<file path="config.mk">
export PLATFORM = ihp-sg13g2
export DESIGN_NAME = gameplay_sequencer
export DESIGN_NICKNAME = d
export VERILOG_FILES = /design/src/rtl/gameplay_sequencer_pkg.sv /design/src/rtl/gameplay_sequencer_edge_detect.sv /design/src/rtl/gameplay_sequencer.sv
export SDC_FILE = /design/constraint.sdc
export NUM_CORES = 1
export LEC_CHECK = 0
export BUFFER_PORTS_ARGS = -buffer_cell sg13g2_buf_4
export CORE_MARGIN = 22
export CORE_UTILIZATION = 43
export CTS_BUF_LIST = sg13g2_buf_2
export DETAILED_ROUTE_END_ITERATION = 10
export HOLD_SLACK_MARGIN = 0.12
export PLACE_DENSITY = 0.69
export SYNTH_ARGS = -nofsm -noshare
export SYNTH_HDL_FRONTEND = slang
export SYNTH_SLANG_ARGS = --single-unit
</file>
<file path="constraint.sdc">
create_clock -name clk -period 1.3 [get_ports clk]
set_input_delay 0.26 -clock clk [delete_from_list [all_inputs] [get_ports clk]]
set_output_delay 0.26 -clock clk [all_outputs]
set_load 0.005 [all_outputs]
</file>
<file path="src/rtl/gameplay_sequencer_pkg.sv">
// gameplay_sequencer_pkg: state encoding shared by the sequencer and the debug decode of state
package gameplay_sequencer_pkg;
  localparam logic [3:0] S_IDLE   = 4'd0;
  localparam logic [3:0] S_LOAD   = 4'd1;
  localparam logic [3:0] S_SWING  = 4'd2;
  localparam logic [3:0] S_DROP   = 4'd3;
  localparam logic [3:0] S_STEP   = 4'd4;
  localparam logic [3:0] S_SETTLE = 4'd5;
  localparam logic [3:0] S_JUDGE  = 4'd6;
  localparam logic [3:0] S_HIT    = 4'd7;
  localparam logic [3:0] S_MISS   = 4'd8;
  localparam logic [3:0] S_CHECK  = 4'd9;
  localparam logic [3:0] S_OVER   = 4'd10;
  localparam logic [3:0] S_WIN    = 4'd11;
endpackage

</file>
<file path="src/rtl/gameplay_sequencer_edge_detect.sv">
// edge_detect: one-cycle pulse on each rising edge of an already synchronised level
module edge_detect (
  input  logic clk,
  input  logic resetn,
  input  logic d,
  output logic rise
);
  logic q;
  always_ff @(posedge clk)
    q <= resetn ? d : 1'b0;
  assign rise = d & ~q;
endmodule

</file>
<file path="src/rtl/gameplay_sequencer.sv">
// gameplay_sequencer: Moore FSM that loads, swings, drops and scores each block of a stacking game
module gameplay_sequencer
  import gameplay_sequencer_pkg::*;
#(
  parameter logic [7:0] START_X = 8'd0,
  parameter logic [6:0] TOP_Y   = 7'd0,
  parameter logic [6:0] BASE_Y  = 7'd112,
  parameter logic [6:0] BLOCK_H = 7'd4
) (
  input  logic       clk,
  input  logic       resetn,
  input  logic       go,
  input  logic       sync,
  input  logic       o,
  input  logic       c,
  input  logic [6:0] curr_y_position,
  output logic       enable,
  output logic       save_x,
  output logic       ld_x,
  output logic       ld_y,
  output logic       ld_d,
  output logic       inc_score,
  output logic       dec_chances,
  output logic       new_direction,
  output logic [7:0] new_x_position,
  output logic [6:0] new_y_position,
  output logic       game_over,
  output logic       win,
  output logic [3:0] state
);
  localparam logic [6:0] WIN_Y = TOP_Y + BLOCK_H;
  logic       go_rise, first, dir, w;
  logic [6:0] stack_y;
  logic [3:0] nxt;
  edge_detect u_go (.clk(clk), .resetn(resetn), .d(go), .rise(go_rise));
  always_ff @(posedge clk)
    state <= resetn ? nxt : S_IDLE;
  // Each DROP step detours through STEP so the ld_y strobe stays a pure state decode.
  always_comb begin
    nxt = state;
    case (state)
      S_IDLE:         nxt = go_rise ? S_LOAD : S_IDLE;
      S_LOAD:         nxt = S_SWING;
      S_SWING:        nxt = go_rise ? S_DROP : S_SWING;
      S_DROP:         nxt = curr_y_position >= stack_y ? S_SETTLE : sync ? S_STEP : S_DROP;
      S_STEP:         nxt = S_DROP;
      S_SETTLE:       nxt = w ? S_JUDGE : S_SETTLE;
      S_JUDGE:        nxt = (first | o) ? S_HIT : S_MISS;
      S_HIT, S_MISS:  nxt = S_CHECK;
      S_CHECK:        nxt = !w ? S_CHECK : !c ? S_OVER : stack_y < WIN_Y ? S_WIN : S_LOAD;
      S_OVER, S_WIN:  nxt = go_rise ? S_IDLE : state;
      default:        nxt = S_IDLE;
    endcase
  end
  always_comb begin
    enable      = state == S_SWING;
    ld_x        = state == S_LOAD;
    ld_d        = state == S_LOAD;
    ld_y        = state == S_LOAD || state == S_STEP;
    save_x      = state == S_HIT;
    inc_score   = state == S_HIT;
    dec_chances = state == S_MISS;
    game_over   = state == S_OVER || state == S_WIN;
    win         = state == S_WIN;
  end
  // w marks the second cycle of the two-cycle SETTLE and CHECK waits.
  always_ff @(posedge clk) begin
    new_x_position <= START_X;
    if (!resetn) begin
      stack_y        <= BASE_Y;
      first          <= 1'b1;
      dir            <= 1'b1;
      w              <= 1'b0;
      new_y_position <= TOP_Y;
      new_direction  <= 1'b1;
    end else begin
      w             <= (state == S_SETTLE || state == S_CHECK) && !w;
      new_direction <= dir;
      if (state == S_IDLE) begin
        stack_y <= BASE_Y;
        first   <= 1'b1;
        dir     <= 1'b1;
      end
      if (state == S_HIT) begin
        stack_y <= stack_y - BLOCK_H;
        first   <= 1'b0;
      end
      if (state == S_HIT || state == S_MISS) dir <= ~dir;
      if (state == S_DROP && nxt == S_STEP) new_y_position <= curr_y_position + 7'd1;
      else if (nxt == S_LOAD) new_y_position <= TOP_Y;
    end
  end
endmodule

</file>
* Word level (Yosys, flattened, before mapping)
Index checks and enable logic that the tools add are counted.
** Storage, ports and cells
- Register bits after elaboration :: 23
- Bits of input ports :: 13
** Operators by class
- Bitwise logic cells :: 4
- Add/subtract/negate cells :: 2
- Magnitude comparators :: 2
- Mux-type cells :: 18
- Reductions and logical operators :: 13
- Equality and inequality tests :: 13
** Operator list (count)
- 4-bit one-hot mux with 10 select lines :: 1
- 7-bit 2-to-1 mux :: 4
- 4-bit by 3-bit equality test with 1-bit output (second input constant) :: 5
- 4-bit 2-to-1 mux :: 5
- 4-bit equality test (second input constant) :: 4
- 4-bit by 1-bit equality test with 1-bit output (second input constant) :: 2
- 4-bit by 2-bit equality test with 1-bit output (second input constant) :: 2
- 7-bit by 1-bit adder with 7-bit output (second input constant) :: 1
- 7-bit >= comparator :: 1
- 7-bit by 3-bit less-than comparator with 1-bit output (second input constant) :: 1
- 7-bit by 3-bit subtractor with 7-bit output (second input constant) :: 1
- 3-bit 2-to-1 mux :: 2
- 2-bit nonzero test :: 3
- 1-bit 2-to-1 mux :: 5
- 4-bit logical NOT :: 1
- 1-bit logical OR :: 4
- 2-bit OR reduction :: 2
- 1-bit logical AND :: 2
- 2-bit 2-to-1 mux :: 1
- 1-bit inverter :: 2
- 1-bit bitwise AND :: 1
- 1-bit logical NOT :: 1
- 1-bit bitwise OR :: 1

* Logic depth before layout (Yosys ltp)
Gate-level depths: netlist of run 1.
- Depth after elaboration :: 8
- Gate-level depth with buffers :: 10
- Gate-level depth less buffers :: 7

* By module
From an unflattened synthesis of run 1, not the netlist that was laid out.
** Second synthesis, totals
- Cells, all modules :: 188
- Area, all modules :: 2663.4 um^2
** Modules (own cells, without submodules)
- gameplay_sequencer :: area an instance 2585.4 um^2, times used 1, seq. area each 979.8 um^2, cells an instance 184
- edge_detect :: area an instance 78.0 um^2, times used 1, seq. area each 49.0 um^2, cells an instance 4

* Worst setup path after synthesis of run 1
No wires, ideal clock.
- Path type :: register to register
- From :: register state[2]
- To :: register new_y_position[0]
- Setup time :: 0.128 ns
- Path slack :: -0.077 ns
- Required time :: 1.172 ns
- Stages on the path, launching flop included :: 11
- Path buffers :: 3
- Data arrival time :: 1.249 ns
- Path through :: dfrbpq_1 buf_8 or2_1 buf_4 or2_2 a21oi_1 or4_1 buf_8 a21oi_2 mux2_2 o21ai_1
** On the way
- Longest elaborated chain between the ends :: 6
- Elaborated cells between the ends (all ways) :: 21
- Those cells by class :: 13 x eq/ne; 3 x mux; 5 x reduce/logical
** RTL lines
- from (decl) :: RTL line gameplay_sequencer.sv:29 : output logic [3:0] state
- from (signal assigned) :: RTL line gameplay_sequencer.sv:37 : state <= resetn ? nxt : S_IDLE;
- 4-bit equality test or 4-bit by 3-bit equality test with 1-bit output (tied branches) :: RTL line gameplay_sequencer.sv:41 : case (state)
- 2-bit OR reduction :: RTL line gameplay_sequencer.sv:41
- 4-bit one-hot mux with 10 select lines :: RTL line gameplay_sequencer.sv:41
- 4-bit by 3-bit equality test with 1-bit output :: RTL line gameplay_sequencer.sv:89 : if (state == S_DROP && nxt == S_STEP) new_y_position <= curr_y_position + 7'd1;
- 1-bit logical AND :: RTL line gameplay_sequencer.sv:89
- 7-bit 2-to-1 mux or 2-bit nonzero test (tied branches)
- to (signal assigned) :: RTL line gameplay_sequencer.sv:89
- to (decl) :: RTL line gameplay_sequencer.sv:26 : output logic [6:0] new_y_position,
Parallel ways exist; a longest one is shown, timed or not.
A chain may end at the register's enable or synchronous reset.

* Worst setup path in the final report of run 1
- From :: register state[2]
- To :: register new_y_position[6]
Same word-level chain as after synthesis.

==> results_dict.tcl, run 1 <==
set metrics [dict create \
    whs_path_depth 3 \
    ant_nets 0 \
    wl_metal3_um 3190 \
    drt-metal2-wl_um 3710 \
    power.internal_mw 1.07 \
    critPathTopFamily "simple AND/OR/NAND/NOR gates" \
    hold_start "go" \
    register_area_sq_um 1040 \
    cts.path.max_buffers 2 \
    max_cap_violations 0 \
    drc 0 \
    path_cells "or2_1 -> or2_2 -> buf_2 -> a21oi_2 -> or4_1 -> buf_4 -> nor4_1 -> a21oi_1 -> o21ai_1" \
    leakage_nw 165 \
    core_area_sq_um 6440 \
    drtIter0Drc 74 \
    dp_hpwl_um 5430 \
    port_buffers 33 \
    crit_required_ps 1380 \
    synth-compound-area-share 0.177 \
    slew_violations 0 \
    nets 346 \
    path_clk_slew_ps 80 \
    track_usage 0.0620 \
    ys_ff_latch 21 \
    syn_area_per_cell_sq_um 13.3 \
    io_pins 42 \
    slowest_delay_ps 230 \
    hold_ws_ps 263 \
    cp-start-kind "flip-flop" \
    cts_tree "built" \
    cts_sinks 21 \
    period_needed_ps 1370 \
    reg2regPathDepth 9 \
    multiInputGateArea_sq_um 1680 \
    ir_drop_mv 3.51 \
    antenna-diode-count 0 \
    htree_levels 2 \
    grt_max_degree 9 \
    worstPathArrival_ps 1440 \
    routedWlPerCell_um 21.4 \
    setup_slack_ps -67.1 \
    wl_um 7160 \
    topRoutingLayerUsed "Metal5" \
    synth.distinct_cells 33 \
    p_seq_frac 0.634 \
    worst_pin_slew_ps 193 \
    yosysWarnings 1 \
    path_max_fanout 7 \
    switching_share 0.212 \
    synth_comb_area_leader "simple AND/OR/NAND/NOR gates" \
    wl_metal4_um 252 \
    skew_ps 17.5 \
    grt_pass1_wl_um 10800 \
    finalNonFillerCells 334 \
    holdPathEnd "u_go.q$_SDFF_PN0_" \
    synth.area.mux_share 0.00699 \
    first_pass_iters 4 \
    drive_gt1_frac 0.272 \
    critPathBufInv 2 \
    synthCells 214 \
    ys_seq_area_frac 0.360 \
    combPwrFrac 0.197 \
    n_tap_cell 0 \
    slowest_stage "dfrbpq_2" \
    maxSlewHeadroom 0.923 \
    critPathKind "reg2reg" \
    initial_core_util 0.444 \
    clockPowerShare 0.169 \
    numPlacedInstances 307 \
    hp-class "in2reg" \
    fp.dieW_um 125 \
    routabilityCongestion 0.521 \
    violations "setup timing" \
    reg2reg_to "new_y_position[6]$_SDFFE_PN0P_" \
    endpoint_kind "flip-flop" \
    antenna_found_initial 0 \
    grt_pass1_vias 1780 \
    chipHeight_um 125 \
    r2r_slack_ps -70 \
    synthSimpleGateAreaFrac 0.309 \
    outcome "finished, violations left" \
    r2r-start "state[2]$_SDFF_PN0_" \
    p_sw_mw 0.289 \
    clockRootBuffer "buf_2" \
    rows 21 \
    clk_latency_ps 200 \
    syn_to_final_growth_pct 46.6 \
    vias_per_cell 5.47 \
    fanout_violations 0 \
    gr-total-overflow 0 \
    hold_violations 0 \
    timing.fmax_mhz 731 \
    rsz0062_at_grt "true" \
    numCtsBuffers 5 \
    synth_flop_cell "dfrbpq_1" \
    power.density_nw_per_um2 325 \
    fillers 353 \
    synth_area_sq_um 2860 \
    synth_xor_area_frac 0.0457 \
    fin_crit_sh 1.05 \
    num_vias 1826 \
    dieArea_sq_um 15700 \
    setup_violations 9 \
]
[how the worst max path moves through the flow]
| stage | slack (ps) | to | startpoint | cells past startpoint |
|---|---|---|---|---|
| floorplan | 2 | new_y_position[0]$_SDFFE_PN0P_ | state[2]$_SDFF_PN0_ | 10 |
| global placement | -180 | new_y_position[0]$_SDFFE_PN0P_ | curr_y_position[2] | 8 |
| detailed placement | -190 | new_y_position[0]$_SDFFE_PN0P_ | curr_y_position[2] | 8 |
| CTS | -50 | new_y_position[0]$_SDFFE_PN0P_ | state[1]$_SDFF_PN0_ | 9 |
| global route | -140 | new_y_position[0]$_SDFFE_PN0P_ | stack_y[2]$_SDFFE_PN0P_ | 10 |
| finish | -70 | new_y_position[6]$_SDFFE_PN0P_ | state[2]$_SDFF_PN0_ | 9 |
[tightest hold or removal path, delay by kind of cell]
family | cells | cell delay (ps)
buffers and inverters | 2 | 130
and+or+nand+nor | 1 | 60
[repair_timing]
action                     CTS  global route
pin swaps                   12            11
hold buffers                 0             0
setup buffers               13             6
resized for setup           23            17
setup endpoints to repair   13            16
[layout by cell type (no fill, tap or decap), types with 2 or more instances in the layout]
| master | synthesis | layout |
|---|---|---|
| nand2_2 | 0 | 3 |
| buf_2 | 2 | 16 |
| nand2b_1 | 12 | 12 |
| nor3_1 | 8 | 6 |
| dfrbpq_1 | 21 | 16 |
| buf_1 | 15 | 55 |
| nor4_1 | 10 | 5 |
| nor3_2 | 0 | 2 |
| inv_1 | 11 | 13 |
| nor4_2 | 0 | 5 |
| a21o_1 | 3 | 3 |
| or4_1 | 2 | 2 |
| nor2_2 | 1 | 7 |
| tiehi | 1 | 21 |
| xor2_1 | 4 | 4 |
| a22oi_1 | 2 | 2 |
| a21oi_2 | 2 | 7 |
| nor2b_2 | 0 | 3 |
| dfrbpq_2 | 0 | 5 |
| tielo | 1 | 8 |
| o21ai_1 | 23 | 23 |
| nor2_1 | 20 | 14 |
| buf_4 | 1 | 34 |
| a21oi_1 | 15 | 10 |
| nand3_1 | 5 | 5 |
| and2_1 | 3 | 3 |
| xnor2_1 | 5 | 5 |
| nand2_1 | 20 | 17 |
| buf_8 | 3 | 6 |
| nor2b_1 | 9 | 6 |
| nand3b_1 | 4 | 4 |
| a221oi_1 | 5 | 5 |
[cell families (layout without fill, tap and decap cells)]
| kind of cell | Yosys count | count (layout) |
|---|---|---|
| simple gates | 99 | 99 |
| compound gates | 50 | 50 |
| xor+xnor | 9 | 9 |
| other cells | 2 | 29 |
| flops | 21 | 21 |
| buf+inv | 32 | 125 |
| mux | 1 | 1 |
[power groups by stage]
stage	Clock [mW]	Sequential [mW]	Combinational, mW
after global routing	0.264	0.862	0.291
after CTS	0.240	0.863	0.244
after floorplan	0	0.877	0.128
after global placement	0	0.878	0.225
final	0.230	0.864	0.269
after detailed placement	0	0.878	0.227
[Yosys cell counts (2+ instances only)]
master,count,share of area
a21o_1,3,0.013
a21oi_1,15,0.048
a21oi_2,2,0.010
a221oi_1,5,0.025
a22oi_1,2,0.0076
and2_1,3,0.0095
buf_1,15,0.038
buf_2,2,0.0064
buf_8,3,0.025
dfrbpq_1,21,0.36
inv_1,11,0.021
nand2_1,20,0.051
nand2b_1,12,0.038
nand3_1,5,0.016
nand3b_1,4,0.018
nor2_1,20,0.051
nor2b_1,9,0.029
nor3_1,8,0.025
nor4_1,10,0.038
o21ai_1,23,0.073
or4_1,2,0.010
xnor2_1,5,0.025
xor2_1,4,0.020
[through the flow]
step           worst slack, ps  power [mW]  TNS (ps)  instance area [sq um]   util
2_1_floorplan             1.61        1.01         0                   3060      -
3_3_place_gp              -178        1.10     -1000                   3770  0.586
3_5_place_dp              -190        1.11     -1160                   3770  0.586
4_1_cts                  -47.4        1.35      -197                   4040  0.627
5_1_grt                   -139        1.42     -1290                   4190  0.650
6_report                 -67.1        1.36      -408                   4190  0.650
[cell type report]
type / count / share of cell area
Tie cell: 29 / 0.0503
Clock inverter: 3 / 0.00390
Inverter: 11 / 0.0147
Clock buffer: 5 / 0.0108
Sequential cell: 21 / 0.248
Timing Repair Buffer: 106 / 0.271
Multi-Input combinational cell: 159 / 0.401
[routing by layer]
layer,up-vias,global-route usage
Metal3,51,0.0992
Metal5,-,0
Metal2,816,0.155
Metal1,957,-
Metal4,2,0.000603
[state kept, by name, summed over array words and instances (netlist names)]
| register | cells |
|---|---|
| stack_y | 5 |
| w | 1 |
| u_go.q | 1 |
| first | 1 |
| new_y_position | 7 |
| dir | 1 |
| state | 4 |
| new_direction | 1 |
Power figures use the tool's default switching activity.
==> run 2: changes to the inputs <==
--- a/config.mk
+++ b/config.mk
@@ -11,7 +11,7 @@
 export CTS_BUF_LIST = sg13g2_buf_2
 export DETAILED_ROUTE_END_ITERATION = 10
 export HOLD_SLACK_MARGIN = 0.12
-export PLACE_DENSITY = 0.69
+export PLACE_DENSITY_LB_ADDON = 0.15
 export SYNTH_ARGS = -nofsm -noshare
 export SYNTH_HDL_FRONTEND = slang
 export SYNTH_SLANG_ARGS = --single-unit
==> constraint.sdc (replaced) <==
create_clock -name clk -period 1.6 [get_ports clk]
set_input_delay 0.32 -clock clk [delete_from_list [all_inputs] [get_ports clk]]
set_output_delay 0.32 -clock clk [all_outputs]
set_load 0.005 [all_outputs]
==> results_dict.tcl, run 2 (synthesis results as in run 1) <==
set metrics [dict create \
    leakage_nw 197 \
    nets 291 \
    skew_ps 6.94 \
    path_max_fanout 8 \
    cts_hold_buf 0 \
    grt_pass1_vias 1620 \
    port_buffers 33 \
    worstPathArrival_ps 1550 \
    p_seq_frac 0.670 \
    chipHeight_um 125 \
    grt_pass1_wl_um 9850 \
    hp-class "in2reg" \
    htree_levels 2 \
    fin_area_sq_um 3520 \
    vias_per_cell 5.53 \
    routedWlPerCell_um 22.0 \
    slowest_delay_ps 280 \
    largest_register_ff_count 7 \
    gr-total-overflow 0 \
    crit_required_ps 1670 \
    ir_drop_mv 2.55 \
    dp_slack_ps 21.3 \
    clockRootBuffer "buf_2" \
    register_area_sq_um 1030 \
    p_sw_mw 0.215 \
    endpoint_kind "flip-flop" \
    setup_slack_ps 116 \
    drive_gt1_frac 0.168 \
    initial_core_util 0.444 \
    critPathKind "reg2reg" \
    final_util 0.547 \
    dpl-instance-area_sq_um 3440 \
    holdPathEnd "u_go.q$_SDFF_PN0_" \
    track_usage 0.0562 \
    power.density_nw_per_um2 299 \
    maxSlewHeadroom 0.880 \
    critPathTopFamily "simple AND/OR/NAND/NOR gates" \
    antenna_found_initial 0 \
    fillers 397 \
    cts.path.max_buffers 2 \
    first_pass_iters 4 \
    cp-start-kind "flip-flop" \
    drc 0 \
    reg_top3 "new_y_position x7, stack_y x5, state x4" \
    ant_nets 0 \
    regMostFlops "new_y_position" \
    hold_violations 0 \
    slew_violations 0 \
    max_cap_violations 0 \
    worst_pin_slew_ps 300 \
    grt_max_degree 9 \
    syn_to_final_growth_pct 23.3 \
    routabilityCongestion 0.512 \
    combPwrFrac 0.149 \
    switching_share 0.205 \
    cts_sinks 21 \
    numCtsBuffers 5 \
    period_needed_ps 1480 \
    rows 21 \
    final_cell_mix "buf_4, o21ai_1, tiehi" \
    r2r_slack_ps 120 \
    dp_hpwl_um 5110 \
    mostFrequentLayoutCell "buf_4" \
    r2r-start "state[3]$_SDFF_PN0_" \
    timing.fmax_mhz 674 \
    critPathBufInv 2 \
    path_clk_slew_ps 70 \
    cpMostUsedCell "a221oi_1" \
    multiInputGateArea_sq_um 1540 \
    dieArea_sq_um 15700 \
    num_vias 1543 \
    n_tap_cell 0 \
    fanout_violations 0 \
    reg2regPathDepth 9 \
    fin_crit_sh 0.927 \
    path_cells "or2_1 -> or2_2 -> nor3_1 -> a221oi_1 -> buf_2 -> a221oi_1 -> buf_1 -> a21oi_1 -> o21ai_1" \
    outcome "finished clean" \
    whs_path_depth 2 \
    io_pins 42 \
    reg2reg_to "new_y_position[1]$_SDFFE_PN0P_" \
    power.internal_mw 0.836 \
    wl_um 6140 \
    drtIter0Drc 111 \
    antenna-diode-count 0 \
    setup_violations 0 \
    slowest_stage "dfrbpq_1" \
    fp.dieW_um 125 \
    clk_latency_ps 200 \
    core_area_sq_um 6440 \
    cts_tree "built" \
    clockPowerShare 0.182 \
    hold_start "go" \
]
[run 2: how the worst max path moves through the flow]
stage,from,end,slack (ps),cells after the start
after floorplan,state[2]$_SDFF_PN0_,new_y_position[0]$_SDFFE_PN0P_,220,10
after global placement,curr_y_position[2],new_y_position[1]$_SDFFE_PN0P_,30,9
after detailed placement,curr_y_position[2],new_y_position[0]$_SDFFE_PN0P_,20,9
after CTS,state[2]$_SDFF_PN0_,save_x,30,5
after global routing,state[3]$_SDFF_PN0_,new_y_position[1]$_SDFFE_PN0P_,-2,9
final,state[3]$_SDFF_PN0_,new_y_position[1]$_SDFFE_PN0P_,120,9
[run 2: final cells by class]
type | count | area share
clock buffer | 5 | 0.0129
sequential | 21 | 0.293
tie | 29 | 0.0598
clock inverter | 3 | 0.00464
multi-input combinational | 159 | 0.439
timing repair buffer | 51 | 0.174
inverter | 11 | 0.0170
[run 2: metrics by stage]
stage	total power [mW]	setup TNS (ps)	hold slack [ps]	instances
final	1.05	0	260	279
after floorplan	0.817	0	276	241
after CTS	1.06	0	251	278
after global routing	1.10	-3.69	238	279
after detailed placement	0.871	0	291	270
after global placement	0.872	0	286	270
[run 2: what timing repair did]
action | 4_1_cts | 5_1_grt
setup endpoints to repair | 0 | 8
resized for setup | 0 | 3
setup buffers | 0 | 1
[run 2: power groups by stage]
stage / clock [mW] / combinational (mW) / sequential [mW]
2_1_floorplan: 0 / 0.104 / 0.712
5_1_grt: 0.220 / 0.174 / 0.703
3_5_place_dp: 0 / 0.155 / 0.717
6_report: 0.191 / 0.156 / 0.704
3_3_place_gp: 0 / 0.155 / 0.717
4_1_cts: 0.198 / 0.156 / 0.703
[run 2: layer usage]
metal,global-route usage,wire [um]
Metal4,0,113
Metal3,0.0895,2800
Metal2,0.142,3230
Metal5,0,0
==> run 3: changes to the inputs <==
--- a/config.mk
+++ b/config.mk
@@ -7,7 +7,7 @@
 export LEC_CHECK = 0
 export BUFFER_PORTS_ARGS = -buffer_cell sg13g2_buf_4
 export CORE_MARGIN = 22
-export CORE_UTILIZATION = 43
+export CORE_UTILIZATION = 50
 export CTS_BUF_LIST = sg13g2_buf_2
 export DETAILED_ROUTE_END_ITERATION = 10
 export HOLD_SLACK_MARGIN = 0.12
==> constraint.sdc (replaced) <==
create_clock -name clk -period 1.7 [get_ports clk]
set_input_delay 0.34 -clock clk [delete_from_list [all_inputs] [get_ports clk]]
set_output_delay 0.34 -clock clk [all_outputs]
set_load 0.005 [all_outputs]
==> results_dict.tcl, run 3 (synthesis results as in run 1) <==
set metrics [dict create \
    num_vias 1562 \
    critPathKind "reg2out" \
    final_cell_mix "buf_4, o21ai_1, tiehi" \
    dp_hpwl_um 4810 \
    grt_use_metal3 0.0979 \
    slowest_stage "dfrbpq_2" \
    worstPathArrival_ps 1190 \
    r2r_slack_ps 200 \
    fin_area_sq_um 3470 \
    nets 285 \
    routedWlPerCell_um 21.7 \
    io_pins 42 \
    tns_ps 0 \
    wl_um 5930 \
    cts_sinks 21 \
    antenna_found_initial 0 \
    slowest_delay_ps 240 \
    ir_drop_mv 3.67 \
    hold_ws_ps 276 \
    outcome "finished clean" \
    gr-total-overflow 0 \
    routabilityCongestion 0.504 \
    regMostFlops "new_y_position" \
    drive_gt1_frac 0.165 \
    max_cap_violations 0 \
    reg_top3 "new_y_position x7, stack_y x5, state x4" \
    worst_pin_slew_ps 325 \
    drtIter0Drc 85 \
    critPathTopFamily "simple AND/OR/NAND/NOR gates" \
    port_buffers 33 \
    first_pass_iters 4 \
    track_usage 0.0593 \
    hp-class "in2reg" \
    timing.fmax_mhz 653 \
    power.density_nw_per_um2 284 \
    setup_violations 0 \
    antenna-diode-count 0 \
    numPlacedInstances 264 \
    cp-start-kind "flip-flop" \
    fanout_violations 0 \
    crit_required_ps 1360 \
    n_tap_cell 0 \
    path_clk_slew_ps 80 \
    clk_latency_ps 210 \
    initial_core_util 0.528 \
    core_area_sq_um 5410 \
    finalNonFillerCells 273 \
    hold_violations 0 \
    dpl-instance-area_sq_um 3400 \
    largest_register_ff_count 7 \
    dp_slack_ps 35.2 \
    slew_violations 0 \
    cts.path.max_buffers 2 \
    holdPathEnd "u_go.q$_SDFF_PN0_" \
    hold_start "go" \
    ant_nets 0 \
    period_needed_ps 1530 \
    rows 19 \
    fp.dieW_um 120 \
    maxSlewHeadroom 0.871 \
    htree_levels 2 \
    grt_pass1_wl_um 9460 \
    busiest_layer "Metal2" \
    numCtsBuffers 5 \
    mostFrequentLayoutCell "buf_4" \
    skew_ps 17.0 \
    path_max_fanout 8 \
    path_cells "nor2b_1 -> and2_1 -> nand2_1 -> inv_1 -> buf_4" \
    reg2reg_to "new_y_position[5]$_SDFFE_PN0P_" \
    r2r-start "state[2]$_SDFF_PN0_" \
    crit_cells 5 \
    rsz0062_at_grt "false" \
    setup_slack_ps 168 \
    whs_path_depth 2 \
    clockRootBuffer "buf_2" \
    leakage_nw 136 \
    grt_pass1_vias 1599 \
    drc 0 \
    use_metal2 0.145 \
    endpoint_kind "primary output" \
    critPathBufInv 2 \
    dieArea_sq_um 14300 \
    syn_to_final_growth_pct 21.5 \
    cts_tree "built" \
    reg2regPathDepth 9 \
    grt_max_degree 9 \
    vias_per_cell 5.72 \
    fin_crit_sh 0.901 \
    use_metal4 0 \
    chipHeight_um 120 \
]
run 3: cell types whose count changed in the layout (fill, tap and decap cells not counted):
| cell | before | now |
|---|---|---|
| buf_1 | 17 | 11 |
| nor2b_1 | 8 | 9 |
| dfrbpq_2 | 2 | 1 |
| dfrbpq_1 | 19 | 20 |
| nor2b_2 | 1 | 0 |
run 3: layout make-up:
class	instances	area (sq um)
fillers	305	1940
multi-input cells	159	1540
flip-flops and latches	21	1030
repair buffers	45	568
tie cells	29	210
inverters	11	59.9
clock buffers	5	45.4
clock inverters	3	16.3
run 3: per-layer routing:
layer	share of wire	wire, um
Metal5	0.0017	10
Metal4	0.022	133
Metal3	0.47	2770
Metal2	0.51	3010
run 3: what timing repair did:
item / in CTS / in global routing
setup endpoints to repair: 0 / 9
gates resized for setup: 0 / 1
hold buffers: 0 / 0
setup buffers: 0 / 1
run 3: report_power, final:
part           switching, mW  internal (mW)
Sequential           0.00773          0.654
Combinational         0.0813         0.0662
Clock                  0.113         0.0642
run 3: how the worst max path moves through the flow:
| stage | start | slack, ps | endpoint |
|---|---|---|---|
| after floorplan | curr_y_position[5] | 320 | new_y_position[0]$_SDFFE_PN0P_ |
| after global routing | state[2]$_SDFF_PN0_ | 30 | new_y_position[5]$_SDFFE_PN0P_ |
| after detailed placement | curr_y_position[3] | 40 | new_y_position[3]$_SDFFE_PN0P_ |
| final | state[2]$_SDFF_PN0_ | 170 | inc_score |
| after CTS | state[1]$_SDFF_PN0_ | 40 | new_y_position[3]$_SDFFE_PN0P_ |
| after global placement | curr_y_position[3] | 70 | new_y_position[5]$_SDFFE_PN0P_ |
run 3: worst register-to-register path: cells and delay by family, from the launching register on:
family	cells	stage delay, ps
simple gates	4	650
flops	1	240
buf+inv	3	330
compound gates	2	150
run 3: stage by stage:
stage,util,power [mW]
2_1_floorplan,-,0.769
3_3_place_gp,0.628,0.818
3_5_place_dp,0.628,0.818
4_1_cts,0.639,0.991
5_1_grt,0.641,1.03
6_report,0.641,0.987
